--- src/rtl/cache_refill_axi_master_if.sv ---
// AXI4 read-only channel bundle (AR + R) between a refill master and its memory port.
interface cache_refill_axi_master_if #(
  parameter int unsigned ADDR_WIDTH = 32,
  parameter int unsigned DATA_WIDTH = 32
);
  logic [3:0]            arid;
  logic [ADDR_WIDTH-1:0] araddr;
  logic [7:0]            arlen;
  logic [2:0]            arsize;
  logic [1:0]            arburst;
  logic                  arvalid;
  logic                  arready;
  logic [3:0]            rid;
  logic [DATA_WIDTH-1:0] rdata;
  logic [1:0]            rresp;
  logic                  rlast;
  logic                  rvalid;
  logic                  rready;

  modport master (
    output arid, araddr, arlen, arsize, arburst, arvalid,
    input  arready,
    input  rid, rdata, rresp, rlast, rvalid,
    output rready
  );

  modport slave (
    input  arid, araddr, arlen, arsize, arburst, arvalid,
    output arready,
    output rid, rdata, rresp, rlast, rvalid,
    input  rready
  );
endinterface

--- src/rtl/cache_refill_axi_master.sv ---
// Cache line refill engine: one aligned AXI4 INCR read burst per miss, beats forwarded to the fill port.
module cache_refill_axi_master #(
  parameter int unsigned ADDR_WIDTH = 32,
  parameter int unsigned DATA_WIDTH = 32,
  parameter int unsigned LINE_WORDS = 4,
  parameter int unsigned AXI_ID     = 0
) (
  input  logic                          clk,
  input  logic                          rst_n,
  input  logic                          req_valid,
  output logic                          req_ready,
  input  logic [ADDR_WIDTH-1:0]         req_addr,
  output logic                          busy,
  output logic                          fill_valid,
  output logic [DATA_WIDTH-1:0]         fill_data,
  output logic [$clog2(LINE_WORDS)-1:0] fill_index,
  output logic                          fill_last,
  output logic                          fill_err,
  cache_refill_axi_master_if.master     m_axi
);

  localparam int unsigned IDX_W      = $clog2(LINE_WORDS);
  localparam int unsigned BEAT_BYTES = DATA_WIDTH / 8;
  localparam int unsigned LINE_BYTES = LINE_WORDS * BEAT_BYTES;
  localparam logic [ADDR_WIDTH-1:0] LINE_MASK = ~ADDR_WIDTH'(LINE_BYTES - 1);
  localparam logic [IDX_W-1:0]      LAST_IDX  = IDX_W'(LINE_WORDS - 1);
  localparam logic [3:0]            ID        = 4'(AXI_ID);
  localparam logic [7:0]            BURST_LEN = 8'(LINE_WORDS - 1);
  localparam logic [2:0]            BEAT_SIZE = 3'($clog2(BEAT_BYTES));

  typedef enum logic [1:0] {IDLE, ADDR, DATA} state_t;

  state_t           state, state_n;
  logic [IDX_W-1:0] beat_cnt;
  logic             err_q;
  logic             req_hs_c, ar_hs_c, r_hs_c, last_beat_c, beat_err_c;

  // State register
  always_ff @(posedge clk or negedge rst_n) begin
    if (!rst_n) state <= IDLE;
    else        state <= state_n;
  end

  // Next state and handshake decode; arvalid/rready are high exactly in ADDR/DATA
  always_comb begin
    state_n     = state;
    req_hs_c    = 1'b0;
    ar_hs_c     = 1'b0;
    r_hs_c      = 1'b0;
    last_beat_c = (beat_cnt == LAST_IDX);
    beat_err_c  = (m_axi.rresp != 2'b00) || (m_axi.rid != ID) || (m_axi.rlast != last_beat_c);
    case (state)
      IDLE: if (req_valid && req_ready) begin
        req_hs_c = 1'b1;
        state_n  = ADDR;
      end
      ADDR: if (m_axi.arready) begin
        ar_hs_c = 1'b1;
        state_n = DATA;
      end
      DATA: if (m_axi.rvalid) begin
        r_hs_c = 1'b1;
        if (last_beat_c) state_n = IDLE;
      end
      default: state_n = IDLE;
    endcase
  end

  // Registered AR channel, fill port, beat counter and sticky line error
  always_ff @(posedge clk or negedge rst_n) begin
    if (!rst_n) begin
      req_ready     <= 1'b0;
      busy          <= 1'b0;
      fill_valid    <= 1'b0;
      fill_data     <= '0;
      fill_index    <= '0;
      fill_last     <= 1'b0;
      fill_err      <= 1'b0;
      m_axi.arid    <= '0;
      m_axi.araddr  <= '0;
      m_axi.arlen   <= '0;
      m_axi.arsize  <= '0;
      m_axi.arburst <= '0;
      m_axi.arvalid <= 1'b0;
      m_axi.rready  <= 1'b0;
      beat_cnt      <= '0;
      err_q         <= 1'b0;
    end else begin
      req_ready    <= (state_n == IDLE);
      busy         <= (state_n != IDLE) || r_hs_c;
      m_axi.rready <= (state_n == DATA);
      fill_valid   <= r_hs_c;
      fill_last    <= r_hs_c && last_beat_c;
      fill_err     <= r_hs_c && last_beat_c && (err_q || beat_err_c);
      if (req_hs_c) begin
        m_axi.arid    <= ID;
        m_axi.araddr  <= req_addr & LINE_MASK;
        m_axi.arlen   <= BURST_LEN;
        m_axi.arsize  <= BEAT_SIZE;
        m_axi.arburst <= 2'b01;
        m_axi.arvalid <= 1'b1;
        beat_cnt      <= '0;
        err_q         <= 1'b0;
      end
      if (ar_hs_c) m_axi.arvalid <= 1'b0;
      if (r_hs_c) begin
        fill_data  <= m_axi.rdata;
        fill_index <= beat_cnt;
        beat_cnt   <= beat_cnt + IDX_W'(1);
        err_q      <= err_q || beat_err_c;
      end
    end
  end

endmodule

--- src/flat_wrapper.sv ---
// flat-port wrapper written by rule: the top's interface ports become plain ports
module cache_refill_axi_master_flat 
#(
  parameter int unsigned ADDR_WIDTH = 32,
  parameter int unsigned DATA_WIDTH = 32,
  parameter int unsigned LINE_WORDS = 4,
  parameter int unsigned AXI_ID     = 0
)
  (clk, rst_n, req_valid, req_ready, req_addr, busy, fill_valid, fill_data, fill_index, fill_last, fill_err, m_axi_arid, m_axi_araddr, m_axi_arlen, m_axi_arsize, m_axi_arburst, m_axi_arvalid, m_axi_arready, m_axi_rid, m_axi_rdata, m_axi_rresp, m_axi_rlast, m_axi_rvalid, m_axi_rready);
  cache_refill_axi_master_if #(.ADDR_WIDTH(ADDR_WIDTH), .DATA_WIDTH(DATA_WIDTH)) m_axi_i ();
  input  logic clk;
  input  logic rst_n;
  input  logic req_valid;
  output logic req_ready;
  input  logic [ADDR_WIDTH-1:0] req_addr;
  output logic busy;
  output logic fill_valid;
  output logic [DATA_WIDTH-1:0] fill_data;
  output logic [$clog2(LINE_WORDS)-1:0] fill_index;
  output logic fill_last;
  output logic fill_err;
  output wire logic [$bits(m_axi_i.arid)-1:0] m_axi_arid;
  output wire logic [$bits(m_axi_i.araddr)-1:0] m_axi_araddr;
  output wire logic [$bits(m_axi_i.arlen)-1:0] m_axi_arlen;
  output wire logic [$bits(m_axi_i.arsize)-1:0] m_axi_arsize;
  output wire logic [$bits(m_axi_i.arburst)-1:0] m_axi_arburst;
  output wire logic [$bits(m_axi_i.arvalid)-1:0] m_axi_arvalid;
  input wire logic [$bits(m_axi_i.arready)-1:0] m_axi_arready;
  input wire logic [$bits(m_axi_i.rid)-1:0] m_axi_rid;
  input wire logic [$bits(m_axi_i.rdata)-1:0] m_axi_rdata;
  input wire logic [$bits(m_axi_i.rresp)-1:0] m_axi_rresp;
  input wire logic [$bits(m_axi_i.rlast)-1:0] m_axi_rlast;
  input wire logic [$bits(m_axi_i.rvalid)-1:0] m_axi_rvalid;
  output wire logic [$bits(m_axi_i.rready)-1:0] m_axi_rready;
  assign m_axi_arid = m_axi_i.arid;
  assign m_axi_araddr = m_axi_i.araddr;
  assign m_axi_arlen = m_axi_i.arlen;
  assign m_axi_arsize = m_axi_i.arsize;
  assign m_axi_arburst = m_axi_i.arburst;
  assign m_axi_arvalid = m_axi_i.arvalid;
  assign m_axi_i.arready = m_axi_arready;
  assign m_axi_i.rid = m_axi_rid;
  assign m_axi_i.rdata = m_axi_rdata;
  assign m_axi_i.rresp = m_axi_rresp;
  assign m_axi_i.rlast = m_axi_rlast;
  assign m_axi_i.rvalid = m_axi_rvalid;
  assign m_axi_rready = m_axi_i.rready;
  cache_refill_axi_master #(.ADDR_WIDTH(ADDR_WIDTH), .DATA_WIDTH(DATA_WIDTH), .LINE_WORDS(LINE_WORDS), .AXI_ID(AXI_ID)) u_core (.clk(clk), .rst_n(rst_n), .req_valid(req_valid), .req_ready(req_ready), .req_addr(req_addr), .busy(busy), .fill_valid(fill_valid), .fill_data(fill_data), .fill_index(fill_index), .fill_last(fill_last), .fill_err(fill_err), .m_axi(m_axi_i));
endmodule
--- config.mk ---
export PLATFORM = ihp-sg13g2
export DESIGN_NAME = cache_refill_axi_master_flat
export DESIGN_NICKNAME = d
export VERILOG_FILES = /design/src/rtl/cache_refill_axi_master_if.sv /design/src/rtl/cache_refill_axi_master.sv /design/src/flat_wrapper.sv
export SDC_FILE = /design/constraint.sdc
export NUM_CORES = 1
export LEC_CHECK = 0
export BUFFER_PORTS_ARGS = -buffer_cell sg13g2_buf_4
export CAP_MARGIN = 20
export CORE_MARGIN = 30
export CORE_UTILIZATION = 50
export CTS_CLUSTER_DIAMETER = 30
export DETAILED_ROUTE_END_ITERATION = 16
export MAX_ROUTING_LAYER = Metal4
export PLACE_DENSITY_LB_ADDON = 0.12
export SYNTH_ARGS = -nofsm -noshare
export SYNTH_HDL_FRONTEND = slang
export SYNTH_SLANG_ARGS = --single-unit
--- constraint.sdc ---
create_clock -name clk -period 2 [get_ports clk]
set_clock_uncertainty 0.15 [all_clocks]
set_input_delay 0.4 -clock clk [delete_from_list [all_inputs] [get_ports clk]]
set_output_delay 0.4 -clock clk [all_outputs]
set_load 0.05 [all_outputs]
==> results of run 1 <==
[per-stage QoR]
step	hold WS (ns)	cells
finish	0.07151	377
detailed placement	0.1399	354
floorplan	0.1247	215
global placement	0.1270	354
global route	0.04475	377
CTS	0.06111	377
[per-layer routing]
layer	GRT usage	part of all wire
Metal5	-	0
Metal3	0.1100	0.47
Metal2	0.1654	0.52
Metal4	0	0.0022
[cell families after synthesis]
family | after synthesis | share of synthesized area
DFF | 74 | 0.6743
muxes | 62 | 0.2092
buffers and inverters | 32 | 0.05839
and+or+nand+nor | 23 | 0.04252
AOI/OAI and AO/OA | 6 | 0.01147
xor gates and xnor gates | 1 | 0.002700
other | 1 | 0.001350
[placed cells by master, fill, tap and decap left out]
master,Yosys,layout
nand3b_1,2,2
and3_1,1,1
nor2_2,1,1
nor4_2,1,1
nor3_1,1,1
buf_1,20,20
nand3_1,5,5
nand2_1,6,6
a21oi_1,1,1
o21ai_1,3,3
or2_1,1,1
buf_2,1,3
tielo,1,17
xor2_1,1,1
a21o_1,2,2
buf_4,5,145
mux2_1,62,62
dfrbpq_1,74,74
buf_8,3,17
or4_1,1,1
inv_1,3,9
nand2b_1,4,4
[worst paths after layout]
kind | endpoint | cells after the start | slack [ns]
setup / recovery | u_core.fill_data[27] | 4 | 0.63
setup reg to reg | u_core.fill_data[27] | 4 | 0.63
hold / removal | u_core.fill_err | 2 | 0.07
min in group asynchronous | u_core.fill_data[18] | 1 | 0.14
max in group asynchronous | u_core.m_axi.rready | 3 | 1.05
hold reg to reg | u_core.m_axi.arvalid | 2 | 0.15
[area by class of cell]
| cell class | instances | area [sq um] |
|---|---|---|
| Multi-Input combinational cell | 92 | 1430 |
| Fill cell | 418 | 2627 |
| Sequential cell | 74 | 3625 |
| Clock buffer | 17 | 391.9 |
| Inverter | 3 | 16.33 |
| Tie cell | 17 | 123.4 |
| Clock inverter | 6 | 32.66 |
| Timing Repair Buffer | 168 | 2286 |
[flip-flops by register name (all words and copies together) (netlist names)]
name and cells:
u_core.fill_err 1, u_core.fill_valid 1, u_core.m_axi.arvalid 1, u_core.fill_last 1
u_core.m_axi.arsize 1, u_core.m_axi.araddr 28, u_core.req_ready 1, u_core.err_q 1
u_core.m_axi.rready 1, u_core.state 1, u_core.beat_cnt 2, u_core.fill_data 32
u_core.fill_index 2, u_core.busy 1
[critical path, delay by kind of cell, from the launching register on]
kind | cells | cell delay (ns)
buffers and inverters | 2 | 0.31
flip-flops | 1 | 0.25
multiplexers | 1 | 0.14
AND/OR/NAND/NOR | 1 | 0.41
[report_power, final]
group          switching [mW]  internal (mW)  total, mW
clock network           0.375          0.611      0.986
registers               0.256           2.97       3.23
logic                    1.62           1.19       2.81
==> key figures, run 1 <==
Finish
  – Ratio of cells with drive above 1 in the final layout: 0.4430
  – Design area: 7905 sq um
  – Area delta synth->final: 47.05%
  – Post-layout util: 0.7506
  – Final #Nets: between 400 and 500
  – Antenna diode count: 0

Clocking
  – Root Driver: buf_4
  – Max clock buf depth: 2
  – CTS tree: done
  – CTS hold repair buffers: 0
  – Clock latency on the worst-skew pair: ~0.33 ns
  – Post-CTS setup buffer count: 0
  – CTS HTree Levels: 4
  – PostCTS Resize Cnt: 0
  – Clock transition at path regs: approximately 0.030 ns
  – TritonCTS Buffers: 17
  – CTS sink count: 74

Routing
  – Wire per inst: 34.86 microns
  – Metal3 wire length: slightly above 6000 microns
  – Antenna Nets Post-Route: 0
  – Length of routed Metal4 wiring: roughly 29 microns
  – Starting DRT DRC Count: 71
  – 1st-pass router iterations: 4
  – Wl on Metal2: 6894 microns
  – Final wirelength: ~13000 microns
  – Vias per cell: 5.273
  – Remaining DRCs: 0
  – Via count: around 2000

STA
  – Final setup margin: between 0.6 and 0.7 ns
  – RSZ-0062 raised after global routing: false
  – Setup TNS: 0 ns
  – Fin crit share: 0.6840
  – Hold Vio Cnt, Final: 0
  – Max-fanout violation count: 1
  – Final number of setup-violating endpoints: 0
  – Crit path time final: ~1.4 ns
  – Max Freq: roughly 730 MHz
  – Final Max Slew Viols: 0
  – Worst slew pin tran: about 0.44 ns
  – Relative slew slack: 0.8248

Worst setup path
  – Worst EP arrival: about 1.4 ns
  – Worst setup path class: reg2reg
  – Endpoint class of the critical path: flip-flop
  – Crit-path slowest cell: nand3b_1
  – Crit. Startpoint: u_core.m_axi.rready
  – CP peak stage delay: 0.41 ns
  – Critical Path Source Type: flip-flop
  – Worst-path cell chain: nand3b_1 -> buf_8 -> buf_1 -> mux2_1
  – Req. time, crit path: just over 2 ns
  – Crit-path max FO: 8
  – R2r startpoint: u_core.m_axi.rready

Flow run
  – Number of max-cap violations: 0

Yosys
  – Cell variety after synth: 22
  – Top cells by area, synth: dfrbpq_1 (67%), mux2_1 (21%), buf_1 (2.7%)
  – Mapped Area: 5376 sq um
  – Avg Cell Area, Syn: between 20 and 30 sq um
  – FF+latch count, synth: 74
  – Commonest cells post-synth: dfrbpq_1 (74), mux2_1 (62), buf_1 (20), nand2_1 (6)
  – Sequential share of the synthesized area: 0.6743
  – Synthesis Warnings: 1
  – Yosys top cell by area: dfrbpq_1
  – Share of Yosys cell area claimed by the top area cell type: 0.6743
  – Most instantiated library cell after synthesis: dfrbpq_1
  – Synth Flop Type: dfrbpq_1
  – Cells after Synth: ~200

Place
  – Area post-placement: ~7500 sq um
  – Gp weighted congestion: about 0.76
  – Input/output buffers: 144
  – Hpwl dp: 11310 microns
  – Placement Setup Slack: roughly 0.44 ns

Power and ir drop
  – Static leakage: ~240 nW
  – PwrDens: roughly 890 nW/um^2
  – Peak supply drop: approximately 0.010 V
  – Total power: between 7 and 8 mW

Die
  – Die height: 163.7 microns
  – # rows: 27
  – Starting Density: 0.5104
  – Tapcell count: 0
  – IO Pins: 166
  – Die area: 26790 sq um
  – Core Region: 10530 sq um
  – Die width: ~160 microns

GRT
  – Largest net degree at the start of global routing: 17
  – Gr ovfl total: 0
  – Number of global-route vias before repair: between 2000 and 2500
  – Initial antenna violation count: 0
  – First-pass GRT wire length: between 15000 and 20000 microns
  – Total track usage: 0.09343

Status
  – Status: complete, but fails checks
  – Violated checks: fanout limit

Worst hold path
  – Hold Path Class: in2reg
  – HP Start: m_axi_rlast
(Power assumes the default switching activity.)
==> inputs of run 2 (changes only) <==
Settings changed: ABC_AREA from default to 1, CORE_UTILIZATION 50 to 42.
Clock period 2 ns to 1.2 ns, I/O delays scaled along.
==> run 2 against run 1 <==
  * The flow still finishes with violations (fanout limit)
  * Routed wire length grew 10%
  * Critical path depth decreased by 3
  * Sequential share of layout area fell by 5.6 points
  * Flip-flop and latch count unchanged
  * Global-route usage down 0.25 points
  * Critical path type is now reg2out
  * Highest routed layer unchanged
==> key figures, run 2 <==
Status
  – Status: complete, but fails checks
  – Violated checks: fanout limit

Worst hold path
  – Hold depth: 4
  – Hold Path Class: in2reg
  – HP Start: m_axi_arready

Finish
  – Final #Nets: ~530
  – Regs by FF count: u_core.fill_data: 32 flops, u_core.m_axi.araddr: 28 flops
  – Most frequent cells in the layout: buf_4 (148), dfrbpq_1 (74), dlygate4sd3_1 (61)
  – Multi-input logic area: about 1400 sq um
  – # fillers: 480
  – Non-filler cells, final: ~460
  – Flip-flop count of the largest register after layout: 32
  – Ratio of cells with drive above 1 in the final layout: 0.3904
  – Area delta synth->final: 67.95%
  – Top reg by flops: u_core.fill_data
  – Antenna diode count: 0
  – Design area: 9005 sq um
  – Reg area: between 3000 and 4000 sq um
  – Most common library cell in the layout ignoring fill and taps: buf_4

Power and ir drop
  – Combinational power share: 0.407
  – PwrDens: roughly 1300 nW/um^2
  – P_int: ~8 mW
  – Total power: roughly 12 mW
  – Clock Power Share: 0.139
  – Net Sw Power: 3.815 mW
  – Static leakage: just over 300 nW
  – Flop pwr share: 0.454
  – Peak supply drop: 0.03178 V
  – Sw frac: 0.3220

GRT
  – Gr ovfl total: 0
  – Metal2 Track Usage GR: 0.1619
  – Routing usage on Metal3: 0.1065
  – Grt peak-use layer: Metal2
  – Number of global-route vias before repair: about 2600
  – First-pass GRT wire length: ~21000 microns
  – Metal4 usage: 0
  – Largest net degree at the start of global routing: 17
  – Total track usage: 0.09094
  – Initial antenna violation count: 0

Yosys
  – Mapped Area: 5362 sq um
  – FF+latch count, synth: 74
  – Yosys top cell by area: dfrbpq_1
  – Cell variety after synth: 16
  – Commonest cells post-synth: dfrbpq_1 (74), mux2_1 (60), buf_1 (20), nand2_1 (14), inv_1 (9)
  – Sequential share of the synthesized area: 0.6761
  – Most instantiated library cell after synthesis: dfrbpq_1
  – Avg Cell Area, Syn: 25.29 sq um
  – Synth Flop Type: dfrbpq_1
  – Synthesis Warnings: 1
  – Share of Yosys cell area claimed by the top area cell type: 0.6761
  – Cells after Synth: 212
  – Top cells by area, synth: dfrbpq_1 (68%), mux2_1 (20%), buf_1 (2.7%)

Clocking
  – Root Driver: buf_4
  – CTS HTree Levels: 4
  – Clock transition at path regs: ~0.030 ns
  – CTS tree: done
  – Max clock buf depth: 2
  – CTS sink count: 74
  – Clock latency on the worst-skew pair: 0.33 ns
  – Post-CTS setup buffer count: 0
  – TritonCTS Buffers: 17

Worst setup path
  – Bufs and invs on worst path: 1
  – R2r startpoint: u_core.m_axi.rready
  – R2R depth: 6
  – Worst EP arrival: between 0.7 and 0.8 ns
  – Crit-path max FO: 5
  – Worst setup path class: reg2out
  – Endpoint class of the critical path: output port
  – Crit. Startpoint: u_core.m_axi.arsize[1]
  – Critical Path Source Type: flip-flop
  – Crit path max-delay family: flip-flops
  – Req. time, crit path: between 0.8 and 0.9 ns
  – Worst path depth: 1
  – CP peak stage delay: 0.23 ns
  – Worst-path cell chain: buf_4
  – Crit-path slowest cell: dfrbpq_1

STA
  – Setup TNS: 0 ns
  – Relative slew slack: 0.9107
  – Worst slew pin tran: 0.2240 ns
  – Crit path time final: around 1.1 ns
  – Max Freq: approximately 900 MHz
  – Fin crit share: 0.9289
  – Hold Vio Cnt, Final: 0
  – RSZ-0062 raised after global routing: false
  – Final number of setup-violating endpoints: 0
  – Max-fanout violation count: 1
  – Final Max Slew Viols: 0
  – WHS: ~0.01 ns

Place
  – Input/output buffers: around 140
  – Gp weighted congestion: 0.7020
  – Cells after DPL: between 300 and 400
  – Hpwl dp: 11440 microns
  – Area post-placement: about 7600 sq um

Die
  – Tapcell count: 0
  – Die width: about 170 microns
  – Die area: between 20000 and 30000 sq um
  – Starting Density: 0.4355
  – IO Pins: approximately 170
  – Core Region: around 12000 sq um
  – Die height: 173.0 microns
  – # rows: 29

Routing
  – Antenna Nets Post-Route: 0
  – Via count: around 2200
  – Remaining DRCs: 0
  – Vias per cell: 4.932
  – 1st-pass router iterations: 4
  – Wire per inst: 31.78 microns
  – Final wirelength: approximately 14000 microns
  – Metal3 wire length: around 6500 microns
  – Wl on Metal2: roughly 7900 microns
  – Starting DRT DRC Count: a little under 100
  – Length of routed Metal4 wiring: 46 microns

Flow run
  – Number of max-cap violations: 0
run 2: cell count changes after synthesis, sizes merged, moves of 2 or more:
cell    delta
buf        -2
mux2       -2
o21ai      +2
inv        +6
nand2     +10
nand2b     -2
nand3b     -2
a21o       -2
nor2       +8
run 2: final timing paths:
| check | end | slack (ns) |
|---|---|---|
| hold reg to reg | u_core.fill_index[0] | 0.15 |
| hold / removal | u_core.state[0] | 0.01 |
| min in group asynchronous | u_core.fill_data[19] | 0.35 |
| setup reg to reg | u_core.fill_data[1] | 0.14 |
| max in group asynchronous | u_core.m_axi.araddr[17] | 0.18 |
| setup / recovery | m_axi_arlen[0] | 0.09 |
run 2: area by class of cell:
class | instances | area share
timing repair buffer | 232 | 0.3720
multi-input combinational | 101 | 0.1592
inverter | 9 | 0.005440
tie | 17 | 0.01370
clock buffer | 17 | 0.04352
clock inverter | 6 | 0.003627
sequential | 74 | 0.4026
run 2: cell families (layout without fill, tap and decap cells):
family | Yosys count | after routing | synth area share
multiplexers | 60 | 60 | 0.2030
flip-flops | 74 | 74 | 0.6761
AND/OR/NAND/NOR | 34 | 34 | 0.05245
other | 1 | 17 | 0.001354
buffers and inverters | 36 | 264 | 0.05516
AO/OA/AOI/OAI | 7 | 7 | 0.01184
run 2: timing repair:
| action | CTS | global route |
|---|---|---|
| hold endpoints to repair | 62 | 0 |
| hold buffers | 61 | 0 |
| gates resized for setup | 0 | 0 |
run 2: power groups by stage:
| stage | clock (mW) | sequential, mW | combinational [mW] |
|---|---|---|---|
| 2_1_floorplan | 0 | 7.11 | 1.14 |
| 3_3_place_gp | 0 | 5.40 | 4.71 |
| 3_5_place_dp | 0 | 5.41 | 4.75 |
| 4_1_cts | 1.68 | 5.39 | 4.88 |
| 5_1_grt | 1.78 | 5.48 | 5.09 |
| 6_report | 1.65 | 5.38 | 4.82 |
run 2: routing by layer:
metal	up-vias	share of wire
Metal1	1223	-
Metal2	1016	0.55
Metal3	10	0.45
Metal4	0	0.0032
Metal5	-	0
run 2: stage by stage:
stage	utilization	setup WS, ns
global placement	0.6160	0.04616
CTS	0.7314	0.06857
detailed placement	0.6160	0.03037
finish	0.7314	0.08527
floorplan	-	0.1211
global route	0.7314	0.01841
